`config.mk`:
```
export PLATFORM = ihp-sg13g2
export DESIGN_NAME = gpu_vec_core
export DESIGN_NICKNAME = d
export VERILOG_FILES = /design/src/rtl/gpu_vec_core.sv
export SDC_FILE = /design/constraint.sdc
export NUM_CORES = 2
export LEC_CHECK = 0
export BUFFER_PORTS_ARGS = -buffer_cell sg13g2_buf_1
export CORE_MARGIN = 24
export CORE_UTILIZATION = 40
export DETAILED_ROUTE_END_ITERATION = 8
export GPL_TIMING_DRIVEN = 0
export PLACE_DENSITY = 0.63
export SETUP_SLACK_MARGIN = 0.02
export SKIP_LAST_GASP = 1
export SYNTH_ARGS = -nofsm -noshare
export SYNTH_HDL_FRONTEND = slang
export SYNTH_SLANG_ARGS = --single-unit
```
`constraint.sdc`:
```
create_clock -name clk -period 5.3 [get_ports clk]
set_clock_uncertainty 0.2 [all_clocks]
set_input_delay 0.795 -clock clk [delete_from_list [all_inputs] [get_ports clk]]
set_output_delay 0.795 -clock clk [all_outputs]
set_load 0.005 [all_outputs]
```
`src/rtl/gpu_vec_core.sv`:
```
// gpu_vec_core: vector register file with a lane-serial ALU
// behind a single-master stb/ack command port.
`timescale 1ns/1ps
module gpu_vec_core #(
  parameter int LANES  = 4,
  parameter int LANE_W = 16,
  parameter int NREGS  = 16,
  localparam int DATA_W = LANES * LANE_W,
  localparam int RAW    = $clog2(NREGS)
) (
  input  logic              clk,
  input  logic              rst_n,
  input  logic [31:0]       command,
  input  logic [DATA_W-1:0] data_in,
  output logic [DATA_W-1:0] data_out,
  input  logic              stb,
  output logic              ack,
  output logic              err
);

  localparam int LCW = (LANES > 1) ? $clog2(LANES) : 1;

  localparam logic [3:0] OP_READ = 4'd0;
  localparam logic [3:0] OP_ADD  = 4'd2;
  localparam logic [3:0] OP_SUB  = 4'd3;
  localparam logic [3:0] OP_MUL  = 4'd4;
  localparam logic [3:0] OP_AND  = 4'd5;
  localparam logic [3:0] OP_OR   = 4'd6;
  localparam logic [3:0] OP_XOR  = 4'd7;

  typedef enum logic [1:0] {
    IDLE,
    EXEC,
    DONE
  } state_t;

  state_t state_q, state_d;

  logic [DATA_W-1:0] regs [NREGS];
  logic [DATA_W-1:0] op_a, op_b, res_q;
  logic [3:0]        op_q;
  logic [RAW-1:0]    dst_q;
  logic              sat_q;
  logic [LCW-1:0]    lane_q;

  logic [3:0]        cmd_op;
  logic              cmd_alu;
  logic              lane_last;
  logic              unused_cmd;

  logic [LANE_W-1:0]   la, lb, lr;
  logic [LANE_W:0]     sum, dif;
  logic [2*LANE_W-1:0] prd;

  assign cmd_op     = command[15:12];
  assign cmd_alu    = (cmd_op >= OP_ADD) && (cmd_op <= OP_XOR);
  assign lane_last  = (lane_q == LCW'(LANES - 1));
  assign unused_cmd = ^command;

  assign ack = (state_q == DONE);
  assign err = ack && op_q[3];

  // One lane of the ALU; the lane counter selects the slice.
  always_comb begin
    la  = op_a[lane_q*LANE_W +: LANE_W];
    lb  = op_b[lane_q*LANE_W +: LANE_W];
    sum = {1'b0, la} + {1'b0, lb};
    dif = {1'b0, la} - {1'b0, lb};
    prd = {{LANE_W{1'b0}}, la} * {{LANE_W{1'b0}}, lb};
    lr  = '0;
    unique case (1'b1)
      (op_q == OP_ADD):
        lr = (sat_q && sum[LANE_W]) ? '1 : sum[LANE_W-1:0];
      (op_q == OP_SUB):
        lr = (sat_q && dif[LANE_W]) ? '0 : dif[LANE_W-1:0];
      (op_q == OP_MUL):
        lr = (sat_q && |prd[2*LANE_W-1:LANE_W]) ? '1
                                               : prd[LANE_W-1:0];
      (op_q == OP_AND): lr = la & lb;
      (op_q == OP_OR):  lr = la | lb;
      (op_q == OP_XOR): lr = la ^ lb;
      default:          lr = '0;
    endcase
  end

  always_comb begin
    state_d = state_q;
    unique case (state_q)
      IDLE: if (stb) state_d = cmd_alu ? EXEC : DONE;
      EXEC: if (lane_last) state_d = DONE;
      DONE: state_d = IDLE;
      default: state_d = IDLE;
    endcase
  end

  always_ff @(posedge clk or negedge rst_n) begin
    if (!rst_n) state_q <= IDLE;
    else        state_q <= state_d;
  end

  // LOAD payload rides in res_q so the commit path is shared.
  always_ff @(posedge clk or negedge rst_n) begin
    if (!rst_n) begin
      op_q     <= '0;
      dst_q    <= '0;
      sat_q    <= 1'b0;
      op_a     <= '0;
      op_b     <= '0;
      res_q    <= '0;
      lane_q   <= '0;
      data_out <= '0;
      for (int i = 0; i < NREGS; i++) regs[i] <= '0;
    end else begin
      case (state_q)
        IDLE: if (stb) begin
          op_q   <= cmd_op;
          dst_q  <= command[8 +: RAW];
          sat_q  <= command[16];
          op_a   <= regs[command[4 +: RAW]];
          op_b   <= regs[command[0 +: RAW]];
          lane_q <= '0;
          res_q  <= data_in;
        end
        EXEC: begin
          res_q[lane_q*LANE_W +: LANE_W] <= lr;
          lane_q <= lane_q + LCW'(1);
        end
        DONE: begin
          if (op_q == OP_READ)
            data_out <= op_a;
          else if (!op_q[3])
            regs[dst_q] <= res_q;
        end
        default: ;
      endcase
    end
  end

endmodule

```
# Yosys cells after proc, flatten, opt, wreduce, memory -nomap -nowiden

Index checks and enable logic that the tools add are counted.
Widths: inputs -> output; s select.

Input port bits: 99
Word-level logic and storage cells: 96
Output and inout bits: 66
Flip-flop bits (word level): 1,293

Add/subtract/negate cells: 4
Multipliers: 1
Bitwise gates (word level): 8
Magnitude comparators: 6
Multiplexer cells: 22
Eq/ne operators: 11
Shift-type cells: 4
Reduce and logical (&&, ||, !) cells: 15

Operators by type and width:

| kind                     | count |
|---|---|
| $bwmux 1024              | 1 |
| $bmux 64 s4              | 2 |
| $mux 64                  | 6 |
| $demux 64 s4             | 1 |
| $pmux 64 s2              | 1 |
| $shiftx 64x7->16         | 2 |
| $pmux 16 s6              | 1 |
| $bwmux 64                | 1 |
| $shift 16x34->64 const A | 1 |
| $shiftx 16x34->64        | 1 |
| $mux 16                  | 3 |
| $neg 6->34               | 1 |
| $mul 16x16->32           | 1 |
| $add 16x16->17           | 1 |
| $sub 16x16->17           | 1 |
| $and 16x16->16           | 1 |
| $eq 4x3->1 const B       | 4 |
| $or 16x16->16            | 1 |
| $reduce_or 16->1         | 1 |
| $xor 16x16->16           | 1 |
| $ge 5x5->1 const B       | 3 |
| $not 4->5                | 3 |
| $eq 4x2->1 const B       | 2 |
| $mux 2                   | 4 |
| other kinds (15)         | 27 |

# Logic depth before layout (Yosys ltp)

Depth in word-level cells: 9
Depth in mapped cells: 39
Mapped depth without buffers: 26

# Worst setup path before layout

OpenSTA, ideal clock, no wires.

Path type: register -> register
Start point: register lane_q[0]
End point: register res_q[21]
Path slack: 0.617 ns
Arrival: 4.355 ns
Cell stages (with the launch flop): 35
Buffers on the path: 8
Period minus slack after synthesis: 4.683 ns
Required time: 4.971 ns
Setup time: 0.129 ns
Cells stage by stage: dfrbpq_1 buf_8 buf_16 mux4_1 buf_8 inv_1 mux2_1 a221oi_1 xor2_1 nor2b_2 xor2_1 xnor2_1 xor2_1 mux2_1 buf_2 nor2b_2 a22oi_1 buf_4 a21oi_2 o21ai_1 a21oi_2 o21ai_1 a22oi_1 buf_4 nand3_1 nand4_1 a221oi_1 mux2_1 nor4_2 and4_2 nor2b_2 buf_8 buf_16 nor4_2 o21ai_1

Cells in the longest elaborated chain, start to end: 9
Elaborated cells between the ends (all ways): 21
Those cells by class: add/sub: 3; mul: 1; shift: 4; mux: 6; bitwise: 3; reduce/logical: 4

Ends and longest elaborated chain:

| element                             | line   | RTL |
|---|---|---|
| start: declaration                  | 44     | `logic [LCW-1:0] lane_q;` |
| start signal: assignment            | 126    | `lane_q <= lane_q + LCW'(1);` |
| $shiftx 64x7->16 (on tied branches) | 65, 66 |  |
| $mul 16x16->32                      | 69     | `prd = {{LANE_W{1'b0}}, la} * {{LANE_W{1'b0}}, lb};` |
| $reduce_or 16->1                    | 77     | `lr = (sat_q && \|prd[2*LANE_W-1:LANE_W]) ? '1` |
| $logic_and 1x1->1                   | 77     |  |
| $mux 16                             | 77     |  |
| $pmux 16 s6                         | 71     | `unique case (1'b1)` |
| $shiftx 16x34->64                   | 125    | `res_q[lane_q*LANE_W +: LANE_W] <= lr;` |
| $bwmux 64 (*)                       | 125    |  |
| $pmux 64 s2 (*)                     | 114    | `case (state_q)` |
| end signal: assignment              | 122    | `res_q <= data_in;` |
| end signal: indexed assignment      | 125    |  |
| end: declaration                    | 40     | `logic [DATA_W-1:0] op_a, op_b, res_q;` |

Every way passes the cells marked *; elsewhere a longest branch is shown, timed or not.
A chain may end at the register's enable or synchronous reset.

# Worst setup path in the final report

Start point: register lane_q[0]
End point: register res_q[16]

The elaborated chain is that of the path after synthesis.

==> report_table.html <==
<table>
<tr><th>Metric</th><th>Value</th></tr>
<tr><th colspan="2">STA</th></tr>
<tr><td>Period utilization</td><td>1.08</td></tr>
<tr><td>Count of endpoints failing hold in the final timing report</td><td>0</td></tr>
<tr><td>Number of max-fanout violations in the final report</td><td>1</td></tr>
<tr><td>RSZ-0062 raised after global routing</td><td>true</td></tr>
<tr><td>Worst Hold Slack</td><td>approximately 0.099 ns</td></tr>
<tr><td>Actual slew at the worst max-slew pin</td><td>0.778 ns</td></tr>
<tr><td>Max-Slew Margin vs Limit</td><td>0.690</td></tr>
<tr><td>Finish-stage setup viols</td><td>between 60 and 70</td></tr>
<tr><td>Final min period</td><td>5.71 ns</td></tr>
<tr><td>Max-slew violation count</td><td>0</td></tr>
<tr><td>Max Fclk</td><td>~0.18 GHz</td></tr>
<tr><td>Final setup slack of the worst path</td><td>-0.405 ns</td></tr>
<tr><th colspan="2">Global routing</th></tr>
<tr><td>Pin count of the biggest net entering global routing</td><td>17</td></tr>
<tr><td>Initial antenna violation count</td><td>16</td></tr>
<tr><td>Wire length of the first global-routing pass</td><td>around 600000 um</td></tr>
<tr><td>Overflow left after global routing</td><td>0</td></tr>
<tr><td>Metal2 track demand over resource in global routing</td><td>0.292</td></tr>
<tr><td>Via count of the first global-routing pass</td><td>about 61000</td></tr>
<tr><td>Metal3 layer usage reported by global route</td><td>0.209</td></tr>
<tr><td>Total track usage</td><td>0.129</td></tr>
<tr><td>Global Route Metal4 Usage</td><td>0.0206</td></tr>
<tr><td>Gr busiest metal</td><td>Metal2</td></tr>
<tr><th colspan="2">Drt</th></tr>
<tr><td>Count of TritonRoute iterations in the first routing pass</td><td>5</td></tr>
<tr><td>Detailed Route Iter0 Violations</td><td>~5900</td></tr>
<tr><td>Count of nets left with antenna violations after detail routing</td><td>0</td></tr>
<tr><td>Total wire length</td><td>432000 um</td></tr>
<tr><td>Vias</td><td>~62000</td></tr>
<tr><td>Via-to-Cell Ratio</td><td>7.94</td></tr>
<tr><td>Average detailed-routed wire length per instance</td><td>55.1 um</td></tr>
<tr><td>Remaining DRCs</td><td>0</td></tr>
<tr><th colspan="2">Layout</th></tr>
<tr><td>Area of the multi-input gates</td><td>~0.072 mm2</td></tr>
<tr><td>Count of fill cells added during filler insertion</td><td>19400</td></tr>
<tr><td>Area taken by flip-flops and latches</td><td>around 0.063 mm2</td></tr>
<tr><td>Core occupancy in the finished layout</td><td>0.460</td></tr>
<tr><td>Layout-stage area growth over the synthesis result</td><td>14.2%</td></tr>
<tr><td>Non-filler cells, final</td><td>slightly below 8000</td></tr>
<tr><td>Proportion of layout cells with a drive suffix above 1</td><td>0.0879</td></tr>
<tr><td>Post-layout nets</td><td>a little under 8000</td></tr>
<tr><td>Diode insertion count for antenna repair</td><td>0</td></tr>
<tr><th colspan="2">Pwr</th></tr>
<tr><td>Leakage power summed over all cells</td><td>between 10000 and 15000 nW</td></tr>
<tr><td>Power per standard cell area</td><td>between 200 and 300 mW/mm2</td></tr>
<tr><td>Switching Fraction</td><td>0.291</td></tr>
<tr><td>Portion of total power attributed to combinational logic</td><td>0.361</td></tr>
<tr><td>Power share of the sequential group</td><td>0.439</td></tr>
<tr><td>VDD IR-drop max</td><td>14.2 mV</td></tr>
<tr><td>Internal</td><td>around 32 mW</td></tr>
<tr><td>Clk network pwr share</td><td>0.200</td></tr>
<tr><td>Net Sw Power</td><td>about 13 mW</td></tr>
<tr><th colspan="2">Status</th></tr>
<tr><td>Failing checks</td><td>max-fanout violations, negative setup slack</td></tr>
<tr><td>Outcome</td><td>complete, but fails checks</td></tr>
<tr><th colspan="2">Yosys</th></tr>
<tr><td>Yosys cell types</td><td>41</td></tr>
<tr><td>Net Count, Synth</td><td>6581</td></tr>
<tr><td>Post-synthesis average cell area</td><td>roughly 22 um2</td></tr>
<tr><td>Most instantiated flip-flop cell in the synthesis netlist</td><td>dfrbpq_1</td></tr>
<tr><td>Number of register bits inferred by synthesis</td><td>about 1300</td></tr>
<tr><td>Synthesized instance count</td><td>around 6500</td></tr>
<tr><td>YS warnings</td><td>1</td></tr>
<tr><td>Syn Std Cell Area</td><td>around 0.14 mm2</td></tr>
<tr><td>Sequential element share of the synthesized area</td><td>0.444</td></tr>
<tr><th colspan="2">Clocking</th></tr>
<tr><td>Clock buffers created by TritonCTS</td><td>between 200 and 250</td></tr>
<tr><td>H-Tree Level Count</td><td>5</td></tr>
<tr><td>Clock-pin transition on the worst setup and hold timing paths</td><td>roughly 0.03 ns</td></tr>
<tr><td>Later-pin clock latency in the skew report</td><td>about 0.44 ns</td></tr>
<tr><td>CTS tree</td><td>built</td></tr>
<tr><td>Buffers from clock root to sink, at most</td><td>4</td></tr>
<tr><td>Clock tree sinks</td><td>approximately 1300</td></tr>
<tr><td>Clock root buffer master</td><td>buf_16</td></tr>
<tr><th colspan="2">Floorplanning</th></tr>
<tr><td>Initial core utilization</td><td>0.403</td></tr>
<tr><td>I/O pin total</td><td>between 150 and 200</td></tr>
<tr><td>Die height</td><td>between 600 and 700 um</td></tr>
<tr><td>Row count</td><td>157</td></tr>
<tr><td>Die area</td><td>~0.42 mm2</td></tr>
<tr><td>Tap Cells</td><td>0</td></tr>
<tr><td>Core outline area</td><td>~0.35 mm2</td></tr>
<tr><td>Width of the chip</td><td>approximately 650 um</td></tr>
<tr><th colspan="2">Setup path</th></tr>
<tr><td>Worst R2R End</td><td>res_q[16]</td></tr>
<tr><td>Maximum cell stage delay along the critical path</td><td>between 0.2 and 0.3 ns</td></tr>
<tr><td>Reg2reg setup slack</td><td>-0.41 ns</td></tr>
<tr><td>Reg-to-Reg Start</td><td>lane_q[0]</td></tr>
<tr><td>Path type of the worst setup path</td><td>reg2reg</td></tr>
<tr><td>Arr. time, crit path</td><td>approximately 5.8 ns</td></tr>
<tr><td>Worst Setup End Kind</td><td>flip-flop</td></tr>
<tr><td>Required time of the worst setup path</td><td>about 5.4 ns</td></tr>
<tr><td>Worst-path cell with the longest stage delay</td><td>and4_2</td></tr>
<tr><td>Depth of the worst register-to-register path</td><td>40</td></tr>
<tr><td>Crit path launch type</td><td>flip-flop</td></tr>
<tr><td>Biggest fanout along the worst timing path</td><td>8</td></tr>
<tr><th colspan="2">Worst hold path</th></tr>
<tr><td>Worst Min Path Start</td><td>regs[1004]</td></tr>
<tr><td>Hold depth</td><td>2</td></tr>
<tr><td>Min-Delay Endpoint</td><td>regs[1004]</td></tr>
<tr><td>Hold Crit Class</td><td>reg2reg</td></tr>
<tr><th colspan="2">Placed design</th></tr>
<tr><td>Post-Place Worst Slack</td><td>-2.74 ns</td></tr>
<tr><td>Number of port buffers</td><td>140</td></tr>
<tr><td>DP HPWL</td><td>340000 um</td></tr>
<tr><td>Number of instances in the placed design</td><td>about 7300</td></tr>
<tr><td>Weighted congestion reported at the end of routability-driven placement</td><td>~0.58</td></tr>
<tr><th colspan="2">Run</th></tr>
<tr><td>Total of max-cap violations</td><td>0</td></tr>
</table>
sequential cells by signal, indices dropped and copies added, names as in the netlist:
register,cells
regs,1024
data_out,64
op_a,64
op_b,64
res_q,64
dst_q,4
op_q,4
lane_q,2
state_q,2
sat_q,1
power groups by stage:
stage	clock [mW]	sequential (mW)	combinational, mW
floorplan	0	18.8	8.95
global placement	0	21.1	12.8
detailed placement	0	19.7	13.4
CTS	8.86	19.6	15.7
global route	9.21	19.9	16.9
finish	8.96	19.7	16.2
stage by stage:
| stage | setup TNS, ns | power (mW) | cell area [um2] |
|---|---|---|---|
| after global routing | -37.34 | 46.0 | 163000 |
| after CTS | -8.20 | 44.2 | 163000 |
| final | -20.09 | 44.8 | 163000 |
| after detailed placement | -159.82 | 33.1 | 149000 |
| after global placement | - | 33.9 | 144000 |
| after floorplan | 0 | 27.8 | 143000 |
logic make-up after synthesis:
kind of cell,after synthesis,synth area share
simple gates,1199,0.0704
mux,1847,0.329
buf+inv,880,0.0542
flops,1293,0.444
xor+xnor,447,0.0454
compound gates,816,0.0578
metal layers:
| metal | routed length (um) | up-vias |
|---|---|---|
| Metal2 | 194000 | 30600 |
| Metal1 | - | 28100 |
| Metal5 | 5890 | - |
| Metal3 | 192000 | 3376 |
| Metal4 | 40200 | 221 |
worst max-delay path, delay by kind of cell, from the launching register on:
family / cells / cell delay (ns)
buf+inv: 15 / 1.53
mux: 3 / 0.59
xor+xnor: 3 / 0.47
compound gates: 9 / 1.13
flops: 1 / 0.18
simple gates: 10 / 1.44
layout by cell type (no fill, tap or decap), types with 10 or more instances in the layout:
cell type / Yosys / layout
a21o_1: 88 / 87
a21oi_1: 168 / 144
a21oi_2: 10 / 34
a221oi_1: 49 / 49
a22oi_1: 110 / 110
and2_1: 70 / 68
and3_1: 17 / 16
buf_1: 635 / 1632
buf_16: 8 / 236
buf_2: 67 / 123
buf_4: 43 / 62
buf_8: 46 / 112
dfrbpq_1: 1293 / 1284
inv_1: 77 / 75
mux2_1: 1175 / 1172
mux4_1: 672 / 672
nand2_1: 557 / 520
nand2_2: 17 / 54
nand2b_1: 69 / 69
nand3_1: 63 / 63
nand3b_1: 10 / 10
nand4_1: 35 / 35
nor2_1: 188 / 178
nor2_2: 0 / 10
nor2b_1: 54 / 51
nor3_1: 29 / 24
nor4_2: 16 / 18
o21ai_1: 389 / 389
or2_1: 41 / 41
or3_1: 12 / 12
xnor2_1: 342 / 342
xor2_1: 105 / 105
synth_stat cells, types with 35 or more instances:
library cell / instances / area [um2]
buf_1: 635 / 4610
a21oi_1: 168 / 1520
nor2b_1: 54 / 490
o21ai_1: 389 / 3530
nand3_1: 63 / 572
nor2_1: 188 / 1360
nand4_1: 35 / 381
a221oi_1: 49 / 711
inv_1: 77 / 419
dfrbpq_1: 1293 / 63300
buf_2: 67 / 608
mux4_1: 672 / 25600
nand2b_1: 69 / 626
a21o_1: 88 / 1120
and2_1: 70 / 635
or2_1: 41 / 372
xor2_1: 105 / 1520
xnor2_1: 342 / 4960
mux2_1: 1175 / 21300
buf_4: 43 / 624
nand2_1: 557 / 4040
buf_8: 46 / 1090
a22oi_1: 110 / 1190
worst max path at each step:
stage | from | end | slack, ns | depth (start not counted)
after floorplan | lane_q[0] | res_q[21] | 0.62 | 34
after global placement | rst_n | data_out[52] | -26.79 | 1
after detailed placement | lane_q[0] | res_q[6] | -2.74 | 39
after CTS | lane_q[0] | res_q[16] | -0.20 | 41
after global routing | lane_q[0] | res_q[16] | -0.67 | 40
final | lane_q[0] | res_q[16] | -0.41 | 40
final cells by class:
| type | count | share of cell area |
|---|---|---|
| multi-input cells | 4309 | 0.442 |
| clock buffers | 214 | 0.0594 |
| flip-flops and latches | 1293 | 0.388 |
| plain buffers | 784 | 0.0457 |
| inverters | 81 | 0.00290 |
| repair buffers | 1167 | 0.0617 |
timing repair:
item                                   4_1_cts  5_1_grt
gates resized for setup                    353       13
endpoints found under the hold margin        0        0
pin swaps                                  234       62
hold buffers                                 0        0
setup buffers                              317       28
setup endpoints to repair                   64       64
No activity file was read; power rests on OpenSTA's default activity.
